<file path="config.mk">
export PLATFORM = ihp-sg13g2
export DESIGN_NAME = mcast_grant_arbiter
export DESIGN_NICKNAME = d
export VERILOG_FILES = /design/src/rtl/mcast_grant_arbiter.sv
export SDC_FILE = /design/constraint.sdc
export NUM_CORES = 1
export LEC_CHECK = 0
export ABC_CLOCK_PERIOD_IN_PS = 4700
export BUFFER_PORTS_ARGS = -buffer_cell sg13g2_buf_2
export CAP_MARGIN = 40
export CELL_PAD_IN_SITES_DETAIL_PLACEMENT = 0
export CELL_PAD_IN_SITES_GLOBAL_PLACEMENT = 1
export CORE_MARGIN = 20
export CORE_UTILIZATION = 51
export CTS_CLUSTER_DIAMETER = 40
export DETAILED_ROUTE_END_ITERATION = 8
export HOLD_SLACK_MARGIN = 0.08
export PLACE_DENSITY = 0.9
export SLEW_MARGIN = 20
export SYNTH_ARGS = -nofsm -noshare
export SYNTH_HDL_FRONTEND = slang
export SYNTH_SLANG_ARGS = --single-unit
</file>
<file path="constraint.sdc">
create_clock -name clk -period 4.7 [get_ports clk]
set_clock_uncertainty 0.05 [all_clocks]
set_input_delay 0.705 -clock clk [delete_from_list [all_inputs] [get_ports clk]]
set_output_delay 0.705 -clock clk [all_outputs]
set_load 0.005 [all_outputs]
</file>
<file path="src/rtl/mcast_grant_arbiter.sv">
`default_nettype none
// ============================================================================
// mcast_grant_arbiter: all-or-nothing multicast output-port arbiter with
// round-robin priority and age-based reservation.      Rev 1.0
// ============================================================================
module mcast_grant_arbiter #(
  parameter int NUM_PORTS = 4,
  parameter int MAX_WAIT  = 8,
  parameter int WAIT_W    = 4,
  localparam int c_IDX_W  = (NUM_PORTS > 1) ? $clog2(NUM_PORTS) : 1
) (
  input  logic                           clk,
  input  logic                           rst_n,
  input  logic [NUM_PORTS-1:0]           i_req_valid,
  input  logic [NUM_PORTS*NUM_PORTS-1:0] i_req_mask,
  input  logic [NUM_PORTS-1:0]           i_release,
  output logic [NUM_PORTS-1:0]           o_grant,
  output logic [NUM_PORTS*NUM_PORTS-1:0] o_grant_mask,
  output logic [NUM_PORTS-1:0]           o_out_busy,
  output logic [NUM_PORTS*c_IDX_W-1:0]   o_out_owner,
  output logic [NUM_PORTS-1:0]           o_urgent
);

  typedef enum logic [1:0] {
    S_IDLE = 2'd0,
    S_WAIT = 2'd1,
    S_HOLD = 2'd2
  } state_t;

  typedef logic [NUM_PORTS-1:0] mask_t;
  typedef logic [c_IDX_W-1:0]   idx_t;

  state_t                          r_state    [NUM_PORTS];
  logic [WAIT_W-1:0]               r_wait_cnt [NUM_PORTS];
  mask_t                           r_held     [NUM_PORTS];
  idx_t                            r_rr_ptr;
  mask_t                           r_grant;
  logic [NUM_PORTS*NUM_PORTS-1:0]  r_grant_mask;
  mask_t                           r_out_busy;
  logic [NUM_PORTS*c_IDX_W-1:0]    r_out_owner;

  mask_t                           w_eff [NUM_PORTS];
  mask_t                           w_urgent;
  mask_t                           w_win;
  mask_t                           w_won;
  mask_t                           w_freed;
  mask_t                           w_busy_nxt;
  mask_t                           w_res_mask;
  logic                            w_res_valid;
  logic                            w_any;
  idx_t                            w_res_idx;
  idx_t                            w_res_scan;
  idx_t                            w_arb_scan;
  idx_t                            w_first;
  logic [NUM_PORTS*NUM_PORTS-1:0]  w_gmask_nxt;
  logic [NUM_PORTS*c_IDX_W-1:0]    w_owner_nxt;

  function automatic idx_t ptr_add(input idx_t base, input int ofs);
    int s;
    s = int'(base) + ofs;
    if (s >= NUM_PORTS) s = s - NUM_PORTS;
    return idx_t'(s);
  endfunction

  // Own bit is stripped so a port never targets itself.
  for (genvar gi = 0; gi < NUM_PORTS; gi++) begin : g_port
    assign w_eff[gi]    = i_req_mask[gi*NUM_PORTS +: NUM_PORTS] & ~(mask_t'(1) << gi);
    assign w_urgent[gi] = (r_state[gi] == S_WAIT) && (r_wait_cnt[gi] >= WAIT_W'(MAX_WAIT));
  end

  always_comb begin
    w_res_valid = 1'b0;
    w_res_idx   = '0;
    w_res_mask  = '0;
    w_res_scan  = '0;
    for (int k = 0; k < NUM_PORTS; k++) begin
      w_res_scan = ptr_add(r_rr_ptr, k);
      if (!w_res_valid && w_urgent[w_res_scan]) begin
        w_res_valid = 1'b1;
        w_res_idx   = w_res_scan;
        w_res_mask  = w_eff[w_res_scan];
      end
    end
  end

  // Greedy scan from rr_ptr; each winner claims its whole mask for later candidates.
  always_comb begin
    w_win      = '0;
    w_won      = '0;
    w_any      = 1'b0;
    w_first    = '0;
    w_arb_scan = '0;
    for (int k = 0; k < NUM_PORTS; k++) begin
      w_arb_scan = ptr_add(r_rr_ptr, k);
      if (i_req_valid[w_arb_scan] && (r_state[w_arb_scan] != S_HOLD)
          && ((w_eff[w_arb_scan] & (r_out_busy | w_won)) == '0)
          && (!w_res_valid || (w_arb_scan == w_res_idx)
              || ((w_eff[w_arb_scan] & w_res_mask) == '0))) begin
        w_win[w_arb_scan] = 1'b1;
        w_won             = w_won | w_eff[w_arb_scan];
        if (!w_any) begin
          w_any   = 1'b1;
          w_first = w_arb_scan;
        end
      end
    end
  end

  always_comb begin
    w_freed     = '0;
    w_gmask_nxt = '0;
    w_owner_nxt = r_out_owner;
    for (int i = 0; i < NUM_PORTS; i++) begin
      if ((r_state[i] == S_HOLD) && i_release[i]) w_freed = w_freed | r_held[i];
      if (w_win[i]) w_gmask_nxt[i*NUM_PORTS +: NUM_PORTS] = w_eff[i];
    end
    for (int j = 0; j < NUM_PORTS; j++) begin
      if (w_freed[j]) w_owner_nxt[j*c_IDX_W +: c_IDX_W] = '0;
    end
    for (int i = 0; i < NUM_PORTS; i++) begin
      for (int j = 0; j < NUM_PORTS; j++) begin
        if (w_win[i] && w_eff[i][j]) w_owner_nxt[j*c_IDX_W +: c_IDX_W] = idx_t'(i);
      end
    end
    w_busy_nxt = (r_out_busy & ~w_freed) | w_won;
  end

  always_ff @(posedge clk or negedge rst_n) begin
    if (!rst_n) begin
      for (int i = 0; i < NUM_PORTS; i++) begin
        r_state[i]    <= S_IDLE;
        r_wait_cnt[i] <= '0;
        r_held[i]     <= '0;
      end
      r_rr_ptr     <= '0;
      r_grant      <= '0;
      r_grant_mask <= '0;
      r_out_busy   <= '0;
      r_out_owner  <= '0;
    end else begin
      for (int i = 0; i < NUM_PORTS; i++) begin
        case (r_state[i])
          S_IDLE: begin
            if (i_req_valid[i]) begin
              if (w_win[i]) begin
                r_state[i] <= (w_eff[i] != '0) ? S_HOLD : S_IDLE;
                r_held[i]  <= w_eff[i];
              end else begin
                r_state[i]    <= S_WAIT;
                r_wait_cnt[i] <= WAIT_W'(1);
              end
            end
          end
          S_WAIT: begin
            if (!i_req_valid[i]) begin
              r_state[i]    <= S_IDLE;
              r_wait_cnt[i] <= '0;
            end else if (w_win[i]) begin
              r_state[i]    <= (w_eff[i] != '0) ? S_HOLD : S_IDLE;
              r_held[i]     <= w_eff[i];
              r_wait_cnt[i] <= '0;
            end else if (r_wait_cnt[i] != '1) begin
              r_wait_cnt[i] <= r_wait_cnt[i] + 1'b1;
            end
          end
          S_HOLD: begin
            if (i_release[i]) begin
              r_state[i] <= S_IDLE;
              r_held[i]  <= '0;
            end
          end
          default: begin
            r_state[i]    <= S_IDLE;
            r_wait_cnt[i] <= '0;
            r_held[i]     <= '0;
          end
        endcase
      end
      r_grant      <= w_win;
      r_grant_mask <= w_gmask_nxt;
      r_out_busy   <= w_busy_nxt;
      r_out_owner  <= w_owner_nxt;
      if (w_any) r_rr_ptr <= ptr_add(w_first, 1);
    end
  end

  assign o_grant      = r_grant;
  assign o_grant_mask = r_grant_mask;
  assign o_out_busy   = r_out_busy;
  assign o_out_owner  = r_out_owner;
  assign o_urgent     = w_urgent;

endmodule
`default_nettype wire

</file>
# After elaboration in Yosys (flattened, before gate mapping)
# Index checks and enable logic that the tools add are counted.
[word_totals]
wordCells = 396
in_bits = 26
reg_bits = 74
output_inout_bits = 36
[op_classes]
n_reduce_logical = 87
eq_ne = 48
bitwise = 31
magnitude_cmp = 21
addsub = 13
n_mux = 176
[ops]
columns = ["operator", "n"]
rows = [
  ["$mux 4", 59],
  ["$mux 2", 64],
  ["$or 4x4->4", 13],
  ["$pmux 4 s3", 4],
  ["$logic_and 1x1->1", 39],
  ["$and 4x4->4", 9],
  ["$bmux 4 s2", 4],
  ["$logic_not 4->1", 8],
  ["$ne 2x2->1 const B", 16],
  ["$pmux 4 s2", 4],
  ["$reduce_bool 4->1", 8],
  ["$ge 3x3->1 const B", 8],
  ["$pmux 2 s3", 4],
  ["$reduce_and 3->1", 8],
  ["$mux 1", 20],
  ["$add 4x1->4 const B", 4],
  ["$bmux 1 s2", 8],
  ["$bmux 2 s2", 4],
  ["$ge 4x4->1 const B", 4],
  ["$ne 2x1->1 const B", 8],
  ["$ne 4x3->1 const B", 4],
  ["$ne 4x4->1 const B", 4],
  ["$reduce_and 4->1", 4],
  ["$lt 2x3->1 const B", 4],
  ["other kinds (18)", 64],
]

# Depth between registers and ports, before layout
# Gate-level depths: netlist of run 1.
[depth]
depth_word = 41
depth_mapped = 21
ltp_nobuf = 16

# Least setup slack after synthesis of run 1
# Ideal clock, no wire load.
[synth_timing]
path_kind = "input to register"
startpoint = "input port i_req_mask[3]"
endpoint = "register r_held[14] (netlist bit)"
setup_time_ps = 119
arrival_time_ps = 2942
required_time_ps = 4531
path_buffers = 2
path_stages = 17
path_slack_ps = 1589
cell_sequence = "buf_1 -> mux2_1 -> mux2_2 -> nand2b_1 -> nand3_1 -> a221oi_1 -> nor2b_1 -> or4_1 -> a21oi_2 -> a221oi_1 -> a221oi_1 -> nand2_2 -> nor2_2 -> mux4_1 -> buf_8 -> mux2_1 -> a21o_1"
[synth_between]
elab_chain_len = 32
word_cells_on_any_way = 61
cone_classes = "1 x eq/ne; 23 x mux; 16 x bitwise; 21 x reduce/logical"
[synth_rtl]
columns = ["item", "line", "source"]
rows = [
  ["start: declaration", "15", "input logic [NUM_PORTS*NUM_PORTS-1:0] i_req_mask,"],
  ["$bmux 4 s2", "n/a", ""],
  ["$mux 4 (not written as such) (2 in series)", "n/a", ""],
  ["$mux 4 (4 in series)", "78", "if (!w_res_valid && w_urgent[w_res_scan]) begin"],
  ["$and 4x4->4", "98", "|| ((w_eff[w_arb_scan] & w_res_mask) == '0))) begin"],
  ["$logic_not 4->1", "98", ""],
  ["$logic_or 1x1->1", "98", ""],
  ["$logic_and 1x1->1", "97", "&& (!w_res_valid || (w_arb_scan == w_res_idx)"],
  ["$mux 4", "95", "if (i_req_valid[w_arb_scan] && (r_state[w_arb_scan] != S_HOLD)"],
  ["[... 12 more ...]", "n/a", ""],
  ["$or 4x4->4", "96", "&& ((w_eff[w_arb_scan] & (r_out_busy | w_won)) == '0)"],
  ["$and 4x4->4", "96", ""],
  ["$logic_not 4->1", "96", ""],
  ["$logic_and 1x1->1", "96", ""],
  ["$logic_and 1x1->1", "97", ""],
  ["$mux 4 (*)", "95", ""],
  ["$ne 2x1->1 (no source line) (*)", "n/a", ""],
  ["$reduce_and 3->1 (no source line) (*)", "n/a", ""],
  ["end signal: indexed assignment", "147", "r_held[i] <= w_eff[i];"],
  ["end signal: indexed assignment", "160", "r_held[i] <= w_eff[i];"],
  ["end: declaration", "35", "mask_t r_held [NUM_PORTS];"],
]
# Mark *: on every way between the ends. The rest lies on a longest branch, timed or not. The select of a mux whose other input is x is not followed.
# A chain may end at the register's enable or synchronous reset.

# Worst setup path in the final report of run 1
[layout_timing]
startpoint = "register r_state[5] (netlist bit)"
endpoint = "register r_held[15] (netlist bit)"
[layout_between]
elab_chain_len = 39
word_cells_on_any_way = 100
cone_classes = "10 x eq/ne; 39 x mux; 15 x bitwise; 36 x reduce/logical"
[layout_rtl]
columns = ["item", "line", "source"]
rows = [
  ["start: declaration", "33", "state_t r_state [NUM_PORTS];"],
  ["start signal: indexed assignment", "146", "r_state[i] <= (w_eff[i] != '0) ? S_HOLD : S_IDLE;"],
  ["start signal: indexed assignment", "159", "r_state[i] <= (w_eff[i] != '0) ? S_HOLD : S_IDLE;"],
  ["$eq 2x1->1", "68", "assign w_urgent[gi] = (r_state[gi] == S_WAIT) && (r_wait_cnt[gi] >= WAIT_W'(MAX_WAIT));"],
  ["$logic_and 1x1->1", "68", ""],
  ["$bmux 1 s2", "78", ""],
  ["$mux 1 (not written as such)", "78", ""],
  ["$mux 1", "78", ""],
  ["$logic_not 1->1", "78", ""],
  ["$logic_and 1x1->1", "78", ""],
  ["$mux 1", "78", ""],
  ["[... 23 more ...]", "n/a", ""],
  ["$or 4x4->4", "96", ""],
  ["$and 4x4->4", "96", ""],
  ["$logic_not 4->1", "96", ""],
  ["$logic_and 1x1->1", "96", ""],
  ["$logic_and 1x1->1", "97", ""],
  ["$mux 4 (*)", "95", ""],
  ["$ne 2x1->1 (no source line) (*)", "n/a", ""],
  ["$reduce_and 3->1 (no source line) (*)", "n/a", ""],
]
# Marks and branches as above.

==> metrics.yaml, run 1 <==
grt:
  grt_util_all_layers: 0.0872
  metal4_usage: 0.00554
  antenna_found_initial: 0
  grt_use_metal3: 0.139
  grt_max_degree: 17
  grt_pass1_wl_um: 30600
  gr-total-overflow: 0
  grt_pass1_vias: 4616
  grt_busiest_layer: "Metal2"
  use_metal2: 0.213
die:
  die-area_sq_um: 29900
  io_pins: 62
  rows: 34
  fp.dieH_um: 173
  n_tap_cell: 0
  die_w_um: 173
  start_util: 0.530
  core_sq_um: 17000
cells_and_area:
  fillers: 962
  multi_input_area_sq_um: 4650
  layout-drive-gt1-share: 0.141
  final_nets: 709
  regArea_sq_um: 3230
  diodes: 0
  area_growth_syn_to_layout_pct: 5.11
cts:
  ctsHoldBuffers: 0
  tritoncts: "built"
  cts_num_sinks: 66
  root_buffer: "buf_4"
  cts_setup_buffers: 0
  cts_resized: 0
  path_clk_slew_ns: 0.03
  clk_latency_ns: 0.33
  clock_path_buffers: 2
  cts_made_buffers: 17
  h-tree-depth: 4
synth:
  synth_area_leaders: "dfrbpq_1 (36%), mux2_1 (5.0%), buf_8 (5.0%), o21ai_1 (4.3%), nand2_1 (4.2%)"
  synth.yosys.warnings: 1
  synth_top_area_share: 0.359
  synth_cells: 620
  synth_area_leader_cell: "dfrbpq_1"
  synth.distinct_cells: 42
  synthFlopType: "dfrbpq_1"
  synthTopCellsByCount: "dfrbpq_1 (66), inv_1 (58), nand2_1 (52)"
  ys_ff_latch: 66
  avgSynthCellArea_sq_um: 14.5
  ys_seq_area_frac: 0.359
  syn_area_sq_um: 9020
  synth_most_common_cell: "dfrbpq_1"
power_and_ir_drop:
  sw_frac_of_total: 0.350
  peakVddDrop_uv: 3290
  pwr-share-comb: 0.440
  seqPwrFrac: 0.407
  cellLeakagePower_uw: 0.521
  p_clk_frac: 0.153
  power.density_nw_per_um2: 301
  power_switching_uw: 998
  p_int_uw: 1850
  total_power_uw: 2850
outcome:
  violations: "fanout limit"
  status: "finished, violations left"
sta:
  finalHoldViolCount: 0
  max_freq_mhz: 259
  drv_fanout: 1
  rsz0062_at_grt: "false"
  period_minus_slack_ns: 3.86
  post-route-period-util: 0.821
  finalSetupViolCount: 0
  fin_tns_setup_ns: 0
  max-slew-margin-rel: 0.831
  tightest_slew_ns: 0.423
  slew_viol_final: 0
placement:
  globalplace.congestion: 0.529
  hpwl_um: 15300
  port_buffers: 53
critical_path:
  worstPathRequired_ns: 4.85
  slowest_stage: "mux4_1"
  cp_max_fo: 8
  worstSetupStartpointType: "register"
  cp-end-kind: "register"
  critical_path_class: "register to register"
  cp_num_buf_inv: 2
  cp_data_arrival_time_ns: 4.01
  cp_top_family: "simple AND/OR/NAND/NOR gates"
  path_cells: "nand3b_1 > buf_1 > and3_1 > o21ai_1 > nand3_1 > a221oi_1 > nor2_1 > or4_1 > a221oi_1 > o21ai_1 > a221oi_1 > nand2_2 > nor2_2 > mux4_1 > buf_1 > mux2_2 > o21ai_1"
  cp_slowest_stage_delay_ns: 0.38
min_path:
  min_path_type: "register to register"
drt:
  routed_via_density: 6.82
  dr.pass1.iters: 5
  wl_um: 19400
  drc: 0
  drt_first_iter_violations: 368
  vias: 4740
  ant_nets: 0
  wl_per_cell_um: 27.8
run:
  timing.max_cap.violations: 0
layer usage:
metal / vias to the layer above / routed length (um)
Metal5: - / 50
Metal3: 257 / 8640
Metal2: 2151 / 9300
Metal4: 7 / 1370
Metal1: 2325 / -
flip-flops by register name, indices dropped and copies added, names as in the netlist:
name	count
o_grant	4
o_grant_mask	12
o_out_busy	4
o_out_owner	8
r_held	12
r_rr_ptr	2
r_state	8
r_wait_cnt	16
stage by stage:
stage | worst slack (ns) | instances | utilization | cell area (sq um) | hold WS, ns
after floorplan | 1.59 | 623 | - | 9040 | 0.212
after global placement | 0.910 | 664 | 0.529 | 9010 | 0.225
after detailed placement | 0.807 | 664 | 0.529 | 9010 | 0.237
after CTS | 0.919 | 695 | 0.557 | 9480 | 0.247
after global routing | 0.580 | 695 | 0.557 | 9480 | 0.262
final | 0.841 | 695 | 0.557 | 9480 | 0.245
worst paths after layout:
kind	from	slack [ns]	endpoint	depth (start not counted)
setup / recovery	r_state[5]$_DFFE_PN0P_	0.84	r_held[15]$_DFFE_PN0P_	17
hold / removal	r_held[13]$_DFFE_PN0P_	0.24	r_held[13]$_DFFE_PN0P_	2
setup reg to reg	r_state[5]$_DFFE_PN0P_	0.84	r_held[15]$_DFFE_PN0P_	17
hold reg to reg	r_held[13]$_DFFE_PN0P_	0.24	r_held[13]$_DFFE_PN0P_	2
max in group asynchronous	rst_n	3.29	o_out_owner[7]$_DFFE_PN0P_	4
min in group asynchronous	rst_n	0.55	r_state[1]$_DFFE_PN0P_	1
area by class of cell:
class | count | share of cell area
clock buffers | 17 | 0.0413
tie cells | 4 | 0.00306
multi-input cells | 441 | 0.490
flip-flops and latches | 66 | 0.341
clock inverters | 14 | 0.00804
inverters | 59 | 0.0341
repair buffers | 94 | 0.0821
worst register-to-register path: cells and delay by family, from the launching register on:
| kind | cells | stage delay [ns] |
|---|---|---|
| flops | 1 | 0.23 |
| buf+inv | 2 | 0.46 |
| compound gates | 6 | 1.09 |
| simple gates | 7 | 1.30 |
| mux | 2 | 0.60 |
power groups by stage:
| stage | clock, uW | sequential, uW | combinational (uW) |
|---|---|---|---|
| after global placement | 0 | 1160 | 1200 |
| after global routing | 465 | 1180 | 1370 |
| after floorplan | 0 | 1130 | 1080 |
| after detailed placement | 0 | 1170 | 1230 |
| after CTS | 442 | 1160 | 1230 |
| final | 436 | 1160 | 1250 |
layout by cell type, fill, tap and decap left out, types with 16 or more instances in the layout:
| cell type | instances |
|---|---|
| o21ai_1 | 43 |
| nor2_1 | 42 |
| mux2_1 | 25 |
| nor2b_1 | 26 |
| buf_8 | 16 |
| and2_1 | 24 |
| a221oi_1 | 22 |
| a21oi_1 | 35 |
| inv_1 | 72 |
| dfrbpq_1 | 66 |
| nor3_1 | 16 |
| buf_2 | 53 |
| a22oi_1 | 22 |
| a21o_1 | 21 |
| nand2b_1 | 17 |
| buf_1 | 41 |
| nand3_1 | 28 |
| nand2_1 | 52 |
logic make-up after synthesis:
group,share of synthesized area
xor+xnor,0.00322
other cells,0.000805
buf+inv,0.125
flops,0.359
simple gates,0.255
compound gates,0.181
mux,0.0761
No activity file was read; power rests on OpenSTA's default activity.
==> run 2, diff against run 1 <==
--- a/config.mk
+++ b/config.mk
@@ -5,17 +5,17 @@
 export SDC_FILE = /design/constraint.sdc
 export NUM_CORES = 1
 export LEC_CHECK = 0
-export ABC_CLOCK_PERIOD_IN_PS = 4700
+export ABC_CLOCK_PERIOD_IN_PS = 3560
 export BUFFER_PORTS_ARGS = -buffer_cell sg13g2_buf_2
 export CAP_MARGIN = 40
 export CELL_PAD_IN_SITES_DETAIL_PLACEMENT = 0
 export CELL_PAD_IN_SITES_GLOBAL_PLACEMENT = 1
 export CORE_MARGIN = 20
-export CORE_UTILIZATION = 51
+export CORE_UTILIZATION = 47
 export CTS_CLUSTER_DIAMETER = 40
 export DETAILED_ROUTE_END_ITERATION = 8
 export HOLD_SLACK_MARGIN = 0.08
-export PLACE_DENSITY = 0.9
+export PLACE_DENSITY = 0.84
 export SLEW_MARGIN = 20
 export SYNTH_ARGS = -nofsm -noshare
 export SYNTH_HDL_FRONTEND = slang
==> constraint.sdc (replaced) <==
create_clock -name clk -period 3.56 [get_ports clk]
set_clock_uncertainty 0.05 [all_clocks]
set_input_delay 0.534 -clock clk [delete_from_list [all_inputs] [get_ports clk]]
set_output_delay 0.534 -clock clk [all_outputs]
set_load 0.005 [all_outputs]
==> run 2 against run 1 <==
Effect of this change: the run still ends with fanout limit unresolved; largest power group unchanged; cell area grew 3.3%; critical path depth shrank 1; hold slack got worse by 0.0086 ns; count of clock-buffer cells in the layout stayed put; via count rose by 1.0%; combinational power is 39% higher.
==> metrics.yaml, run 2 (same netlist as run 1, synthesis figures left out) <==
outcome:
  violations: "fanout limit"  # unchanged
  status: "finished, violations left"  # unchanged
drt:
  wl_metal3_um: 8850  # was 8640 um
  dr.pass1.iters: 4  # was 5
  drt_first_iter_violations: 343  # was 368
  routed-wl-metal4_um: 1090  # was 1370 um
  routed_via_density: 6.54  # was 6.82
  wl_metal2_um: 9880  # was 9300 um
  wl_um: 19900  # was 19400 um
  drc: 0  # unchanged
  vias: 4789  # was 4740
  wl_per_cell_um: 27.1  # was 27.8 um
  ant_nets: 0  # unchanged
critical_path:
  worstSetupStartpointType: "register"  # unchanged
  critical_path_class: "register to register"  # unchanged
  crit_path_frequent_cell: "a221oi_1"
  r2r_end: "r_wait_cnt[1]$_DFFE_PN0P_"  # was r_held[15]$_DFFE_PN0P_
  cp-end-kind: "register"  # unchanged
  reg2regPathDepth: 16  # was 17
  cp_slowest_stage_delay_ns: 0.31  # was 0.38 ns
  worstPathRequired_ns: 3.73  # was 4.85 ns
  cp_max_fo: 8  # unchanged
  slowest_stage: "nand3b_1"  # was mux4_1
  r2r_slack_ns: 0.21  # was 0.84 ns
  r2r_start: "r_wait_cnt[3]$_DFFE_PN0P_"  # was r_state[5]$_DFFE_PN0P_
  cp_data_arrival_time_ns: 3.51  # was 4.01 ns
  path_cells: "nand3b_1 > and4_2 > a221oi_1 > nor2_2 > a221oi_1 > nor2_1 > or4_1 > a221oi_1 > buf_1 > nor2_1 > o21ai_1 > a21oi_1 > a221oi_1 > buf_1 > and2_1 > mux2_1"  # was nand3b_1 > buf_1 > and3_1 > o21ai_1 > nand3_1 > a221oi_1 > nor2_1 > or4_1 > a221oi_1 > o21ai_1 > a221oi_1 > nand2_2 > nor2_2 > mux4_1 > buf_1 > mux2_2 > o21ai_1
sta:
  period_minus_slack_ns: 3.35  # was 3.86 ns
  finalSetupViolCount: 0  # unchanged
  setup_slack_ns: 0.215  # was 0.841 ns
  finalHoldViolCount: 0  # unchanged
  post-route-period-util: 0.940  # was 0.821
  tightest_slew_ns: 0.372  # was 0.423 ns
  rsz0062_at_grt: "false"  # unchanged
  fin_tns_setup_ns: 0  # unchanged
  max-slew-margin-rel: 0.851  # was 0.831
  slew_viol_final: 0  # unchanged
  max_freq_mhz: 299  # was 259 MHz
  drv_fanout: 1  # unchanged
power_and_ir_drop:
  peakVddDrop_uv: 5030  # was 3290 uV
  p_clk_frac: 0.150  # was 0.153
  pwr-share-comb: 0.451  # was 0.440
  power_switching_uw: 1340  # was 998 uW
  sw_frac_of_total: 0.347  # was 0.350
  power.density_nw_per_um2: 393  # was 301 nW/um^2
  cellLeakagePower_uw: 0.574  # was 0.521 uW
  total_power_uw: 3850  # was 2850 uW
  p_int_uw: 2510  # was 1850 uW
  seqPwrFrac: 0.399  # was 0.407
cts:
  cts_made_buffers: 17  # unchanged
  root_buffer: "buf_4"  # unchanged
  path_clk_slew_ns: 0.03  # about the same
  cts_num_sinks: 66  # unchanged
  ctsHoldBuffers: 0  # unchanged
  h-tree-depth: 4  # unchanged
  tritoncts: "built"  # unchanged
  clk_latency_ns: 0.33  # about the same
  clock_path_buffers: 2  # unchanged
die:
  n_tap_cell: 0  # unchanged
  die-area_sq_um: 31900  # was 29900 sq um
  fp.dieH_um: 179  # was 173 um
  rows: 35  # was 34
  die_w_um: 179  # was 173 um
  start_util: 0.493  # was 0.530
  core_sq_um: 18300  # was 17000 sq um
  io_pins: 62  # unchanged
min_path:
  whs_path_depth: 2  # unchanged
  min_path_type: "register to register"  # unchanged
  hold_path_end: "r_held[13]$_DFFE_PN0P_"  # unchanged
  hp-start: "r_held[13]$_DFFE_PN0P_"  # unchanged
cells_and_area:
  postLayoutCellArea_sq_um: 9790  # was 9480 sq um
  diodes: 0  # unchanged
  fillers: 1082  # was 962
  layout-drive-gt1-share: 0.149  # was 0.141
  regMostFlops: "r_wait_cnt"  # unchanged
  final_cells: 732  # was 695
  largest_register_ffs: 16  # unchanged
  layout_commonest_cell: "inv_1"  # unchanged
  final_cell_mix: "inv_1 (71), buf_1 (69), dfrbpq_1 (66)"  # was inv_1 (72), dfrbpq_1 (66), buf_2 (53)
  final_nets: 746  # was 709
  area_growth_syn_to_layout_pct: 8.59  # was 5.11%
placement:
  globalplace.congestion: 0.520  # was 0.529
  port_buffers: 53  # unchanged
  hpwl_um: 15700  # was 15300 um
  dpl_worst_slack_ns: 0.0975  # was 0.807 ns
  placedCellCount: 681  # was 664
  dpl-instance-area_sq_um: 9140  # was 9010 sq um
grt:
  antenna_found_initial: 0  # unchanged
  grt_util_all_layers: 0.0841  # was 0.0872
  gr-total-overflow: 0  # unchanged
  grt_pass1_wl_um: 30400  # was 30600 um
  grt_max_degree: 17  # unchanged
  grt_pass1_vias: 4630  # was 4616
run:
  timing.max_cap.violations: 0  # unchanged
run 2: cell count changes in the layout (fill, tap and decap cells not counted), sizes merged:
cell	previous run	this run
buf	111	148
run 2: critical path: cells and delay by family, from the launching register on:
family	cells	cell delay, ns
AO/OA/AOI/OAI	6	1.16
AND/OR/NAND/NOR	7	1.26
buffers and inverters	2	0.35
multiplexers	1	0.19
flip-flops	1	0.23
run 2: how the worst max path moves through the flow:
stage	from	endpoint	slack, ns
final	r_wait_cnt[3]$_DFFE_PN0P_	r_wait_cnt[1]$_DFFE_PN0P_	0.21
after floorplan	i_req_mask[3]	r_held[14]$_DFFE_PN0P_	0.62
after detailed placement	r_wait_cnt[3]$_DFFE_PN0P_	o_out_owner[3]$_DFFE_PN0P_	0.1
after global placement	r_state[5]$_DFFE_PN0P_	o_out_owner[3]$_DFFE_PN0P_	0.17
after global routing	r_state[5]$_DFFE_PN0P_	r_wait_cnt[1]$_DFFE_PN0P_	0.01
after CTS	r_state[5]$_DFFE_PN0P_	o_out_owner[3]$_DFFE_PN0P_	0.07
run 2: power groups by stage:
stage	Sequential [uW]	Combinational [uW]	Clock [uW]
finish	1540	1740	576
global route	1560	1890	617
CTS	1540	1660	585
detailed placement	1550	1650	0
global placement	1540	1620	0
floorplan	1490	1420	0
run 2: timing repair:
| action | CTS | global route |
|---|---|---|
| endpoints found under the setup margin | 0 | 52 |
| setup buffers | 0 | 21 |
| gates resized for setup | 0 | 4 |
run 2: cell type report:
class,instances,area [sq um],area share
Sequential cell,66,3230,0.330
Timing Repair Buffer,131,1090,0.111
Tie cell,4,29.0,0.00296
Multi-Input combinational cell,441,4650,0.475
Clock buffer,17,392,0.0400
Clock inverter,14,76.2,0.00778
Inverter,59,325,0.0332
run 2: per-layer routing:
| layer | share of wire | vias to the layer above | GRT usage |
|---|---|---|---|
| Metal4 | 0.055 | 6 | 0.00372 |
| Metal5 | 0.0024 | - | 0.000448 |
| Metal3 | 0.45 | 182 | 0.134 |
| Metal1 | - | 2399 | - |
| Metal2 | 0.50 | 2202 | 0.207 |
run 2: through the flow:
stage | utilization | hold WS, ns
finish | 0.535 | 0.236
global route | 0.535 | 0.262
CTS | 0.525 | 0.235
detailed placement | 0.500 | 0.231
global placement | 0.500 | 0.226
floorplan | - | 0.212
==> run 3, diff against run 2 <==
--- a/config.mk
+++ b/config.mk
@@ -16,6 +16,7 @@
 export DETAILED_ROUTE_END_ITERATION = 8
 export HOLD_SLACK_MARGIN = 0.08
 export PLACE_DENSITY = 0.84
+export REMOVE_ABC_BUFFERS = 1
 export SLEW_MARGIN = 20
 export SYNTH_ARGS = -nofsm -noshare
 export SYNTH_HDL_FRONTEND = slang
==> constraint.sdc (replaced) <==
create_clock -name clk -period 3.56 [get_ports clk]
set_clock_uncertainty 0.05 [all_clocks]
set_input_delay 0.534 -clock clk [delete_from_list [all_inputs] [get_ports clk]]
set_output_delay 0.534 -clock clk [all_outputs]
set_load 0.01 [all_outputs]
==> run 3 against run 2 <==
Effect of this change: the run still ends with fanout limit unresolved; global-route usage grew 0.28 points; register-to-register slack worse by 0.02 ns; critical path depth is 4 higher; routed wire length grew 3.0%; critical endpoint is now o_out_owner[4]$_DFFE_PN0P_; largest power group unchanged.
==> metrics.yaml, run 3 (same netlist as run 1, synthesis figures left out) <==
outcome:
  status: "finished, violations left"  # unchanged
  violations: "fanout limit"  # unchanged
cts:
  tritoncts: "built"  # unchanged
  cts_made_buffers: 17  # unchanged
  root_buffer: "buf_4"  # unchanged
  clock_path_buffers: 2  # unchanged
  cts_num_sinks: 66  # unchanged
  clk_latency_ns: 0.33  # about the same
  h-tree-depth: 4  # unchanged
  ctsHoldBuffers: 0  # unchanged
  path_clk_slew_ns: 0.03  # about the same
sta:
  finalSetupViolCount: 0  # unchanged
  slew_viol_final: 0  # unchanged
  max-slew-margin-rel: 0.830  # was 0.851
  drv_fanout: 1  # unchanged
  post-route-period-util: 0.946  # was 0.940
  max_freq_mhz: 297  # was 299 MHz
  rsz0062_at_grt: "false"  # unchanged
  setup_slack_ns: 0.193  # was 0.215 ns
  tightest_slew_ns: 0.426  # was 0.372 ns
  period_minus_slack_ns: 3.37  # was 3.35 ns
  finalHoldViolCount: 0  # unchanged
critical_path:
  cp_num_cells: 20  # was 16
  slowest_stage: "mux4_1"  # was nand3b_1
  worstSetupStartpointType: "register"  # unchanged
  cp_num_buf_inv: 5  # was 2
  reg2regPathDepth: 20  # was 16
  cp_top_family: "simple AND/OR/NAND/NOR gates"  # unchanged
  cp_slowest_stage_delay_ns: 0.31  # about the same
  cp_data_arrival_time_ns: 3.53  # was 3.51 ns
  cp_max_fo: 7  # was 8
  cp-end-kind: "register"  # unchanged
  critical_path_class: "register to register"  # unchanged
  worstPathRequired_ns: 3.72  # was 3.73 ns
  path_cells: "nand3b_1 > buf_2 > buf_1 > mux4_1 > a21o_1 > nand4_1 > a221oi_1 > buf_2 > nor2_2 > or4_1 > a221oi_1 > o21ai_1 > a221oi_1 > nand2_2 > nor2_2 > mux4_1 > buf_1 > buf_1 > a21oi_2 > or3_1"  # was nand3b_1 > and4_2 > a221oi_1 > nor2_2 > a221oi_1 > nor2_1 > or4_1 > a221oi_1 > buf_1 > nor2_1 > o21ai_1 > a21oi_1 > a221oi_1 > buf_1 > and2_1 > mux2_1
drt:
  routed_via_density: 6.64  # was 6.54
  drt_first_iter_violations: 279  # was 343
  wl_metal2_um: 10200  # was 9880 um
  top_layer_used: "Metal4"  # was Metal5
  drc: 0  # unchanged
  routed-wl-metal4_um: 970  # was 1090 um
  vias: 4853  # was 4789
  ant_nets: 0  # unchanged
  wl_per_cell_um: 28.0  # was 27.1 um
  wl_um: 20500  # was 19900 um
  wl_metal3_um: 9260  # was 8850 um
  dr.pass1.iters: 5  # was 4
cells_and_area:
  fin_util: 0.534  # was 0.535
  final_cells: 731  # was 732
  area_growth_syn_to_layout_pct: 8.39  # was 8.59%
  layout_commonest_cell: "inv_1"  # unchanged
  final_nets: 745  # was 746
  diodes: 0  # unchanged
  layout-drive-gt1-share: 0.148  # was 0.149
  final_cell_mix: "inv_1 (72), buf_1 (67), dfrbpq_1 (66)"  # was inv_1 (71), buf_1 (69), dfrbpq_1 (66)
  postLayoutCellArea_sq_um: 9770  # was 9790 sq um
  regArea_sq_um: 3230  # unchanged
  fillers: 1052  # was 1082
  multi_input_area_sq_um: 4650  # about the same
  largest_register_ffs: 16  # unchanged
  regMostFlops: "r_wait_cnt"  # unchanged
die:
  die-area_sq_um: 31900  # unchanged
  rows: 35  # unchanged
  start_util: 0.493  # unchanged
  core_sq_um: 18300  # unchanged
  die_w_um: 179  # unchanged
  fp.dieH_um: 179  # unchanged
  io_pins: 62  # unchanged
  n_tap_cell: 0  # unchanged
min_path:
  whs_path_depth: 2  # unchanged
  min_path_type: "register to register"  # unchanged
placement:
  placedCellCount: 686  # was 681
  dpl-instance-area_sq_um: 9180  # was 9140 sq um
  hpwl_um: 16200  # was 15700 um
  dpl_worst_slack_ns: -0.00418  # was 0.0975 ns
  port_buffers: 53  # unchanged
  globalplace.congestion: 0.520  # about the same
grt:
  grt_util_all_layers: 0.0869  # was 0.0841
  gr-total-overflow: 0  # unchanged
  antenna_found_initial: 0  # unchanged
  grt_pass1_wl_um: 31800  # was 30400 um
  grt_max_degree: 17  # unchanged
  grt_pass1_vias: 4788  # was 4630
power_and_ir_drop:
  power.density_nw_per_um2: 397  # was 393 nW/um^2
  total_power_uw: 3880  # was 3850 uW
  peakVddDrop_uv: 4860  # was 5030 uV
  cellLeakagePower_uw: 0.583  # was 0.574 uW
run:
  timing.max_cap.violations: 0  # unchanged
[run 3: changes by cell type in the layout (fill, tap and decap cells not counted)]
| cell | change |
|---|---|
| buf_4 | +1 |
| buf_8 | -1 |
| buf_2 | +1 |
| buf_1 | -2 |
| inv_2 | -1 |
| and2_2 | -1 |
| and2_1 | +1 |
| inv_1 | +1 |
[run 3: path summary, 6_finish.rpt]
kind	start	endpoint	slack, ns
max in group asynchronous	rst_n	r_held[11]$_DFFE_PN0P_	2.43
worst max-delay path	r_wait_cnt[3]$_DFFE_PN0P_	o_out_owner[4]$_DFFE_PN0P_	0.19
worst min register to register	r_held[13]$_DFFE_PN0P_	r_held[13]$_DFFE_PN0P_	0.24
min in group asynchronous	rst_n	r_state[7]$_DFFE_PN0P_	0.40
worst min-delay path	r_held[13]$_DFFE_PN0P_	r_held[13]$_DFFE_PN0P_	0.24
worst max register to register	r_wait_cnt[3]$_DFFE_PN0P_	o_out_owner[4]$_DFFE_PN0P_	0.19
[run 3: cell type report]
cell class / instances / area share
repair buffers: 130 / 0.110
clock buffers: 17 / 0.0401
flip-flops and latches: 66 / 0.331
clock inverters: 14 / 0.00780
multi-input cells: 441 / 0.475
tie cells: 4 / 0.00297
inverters: 59 / 0.0330
[run 3: tightest hold or removal path, stage by stage (launching register included)]
cell	delay, ns
dfrbpq_1	0.18
nand2_1	0.04
o21ai_1	0.04
[run 3: repair_timing]
item	4_1_cts	5_1_grt
gates resized for setup	0	1
setup buffers	1	13
setup endpoints to repair	4	44
pin swaps	1	7
[run 3: where the power goes]
part / internal [uW] / switching [uW] / total, uW
Clock: 350 / 225 / 575
Combinational: 761 / 1010 / 1770
Sequential: 1400 / 136 / 1540
Total: 2510 / 1370 / 3880
[run 3: through the flow]
stage	hold slack (ns)	TNS (ns)
finish	0.238	0
global route	0.274	0
detailed placement	0.227	-0.00810
floorplan	0.212	0
CTS	0.236	0
global placement	0.222	0
[run 3: metal layers]
metal | up-vias | track usage
Metal5 | - | 0
Metal4 | 0 | 0.000429
Metal3 | 197 | 0.140
Metal2 | 2259 | 0.216
Metal1 | 2397 | -
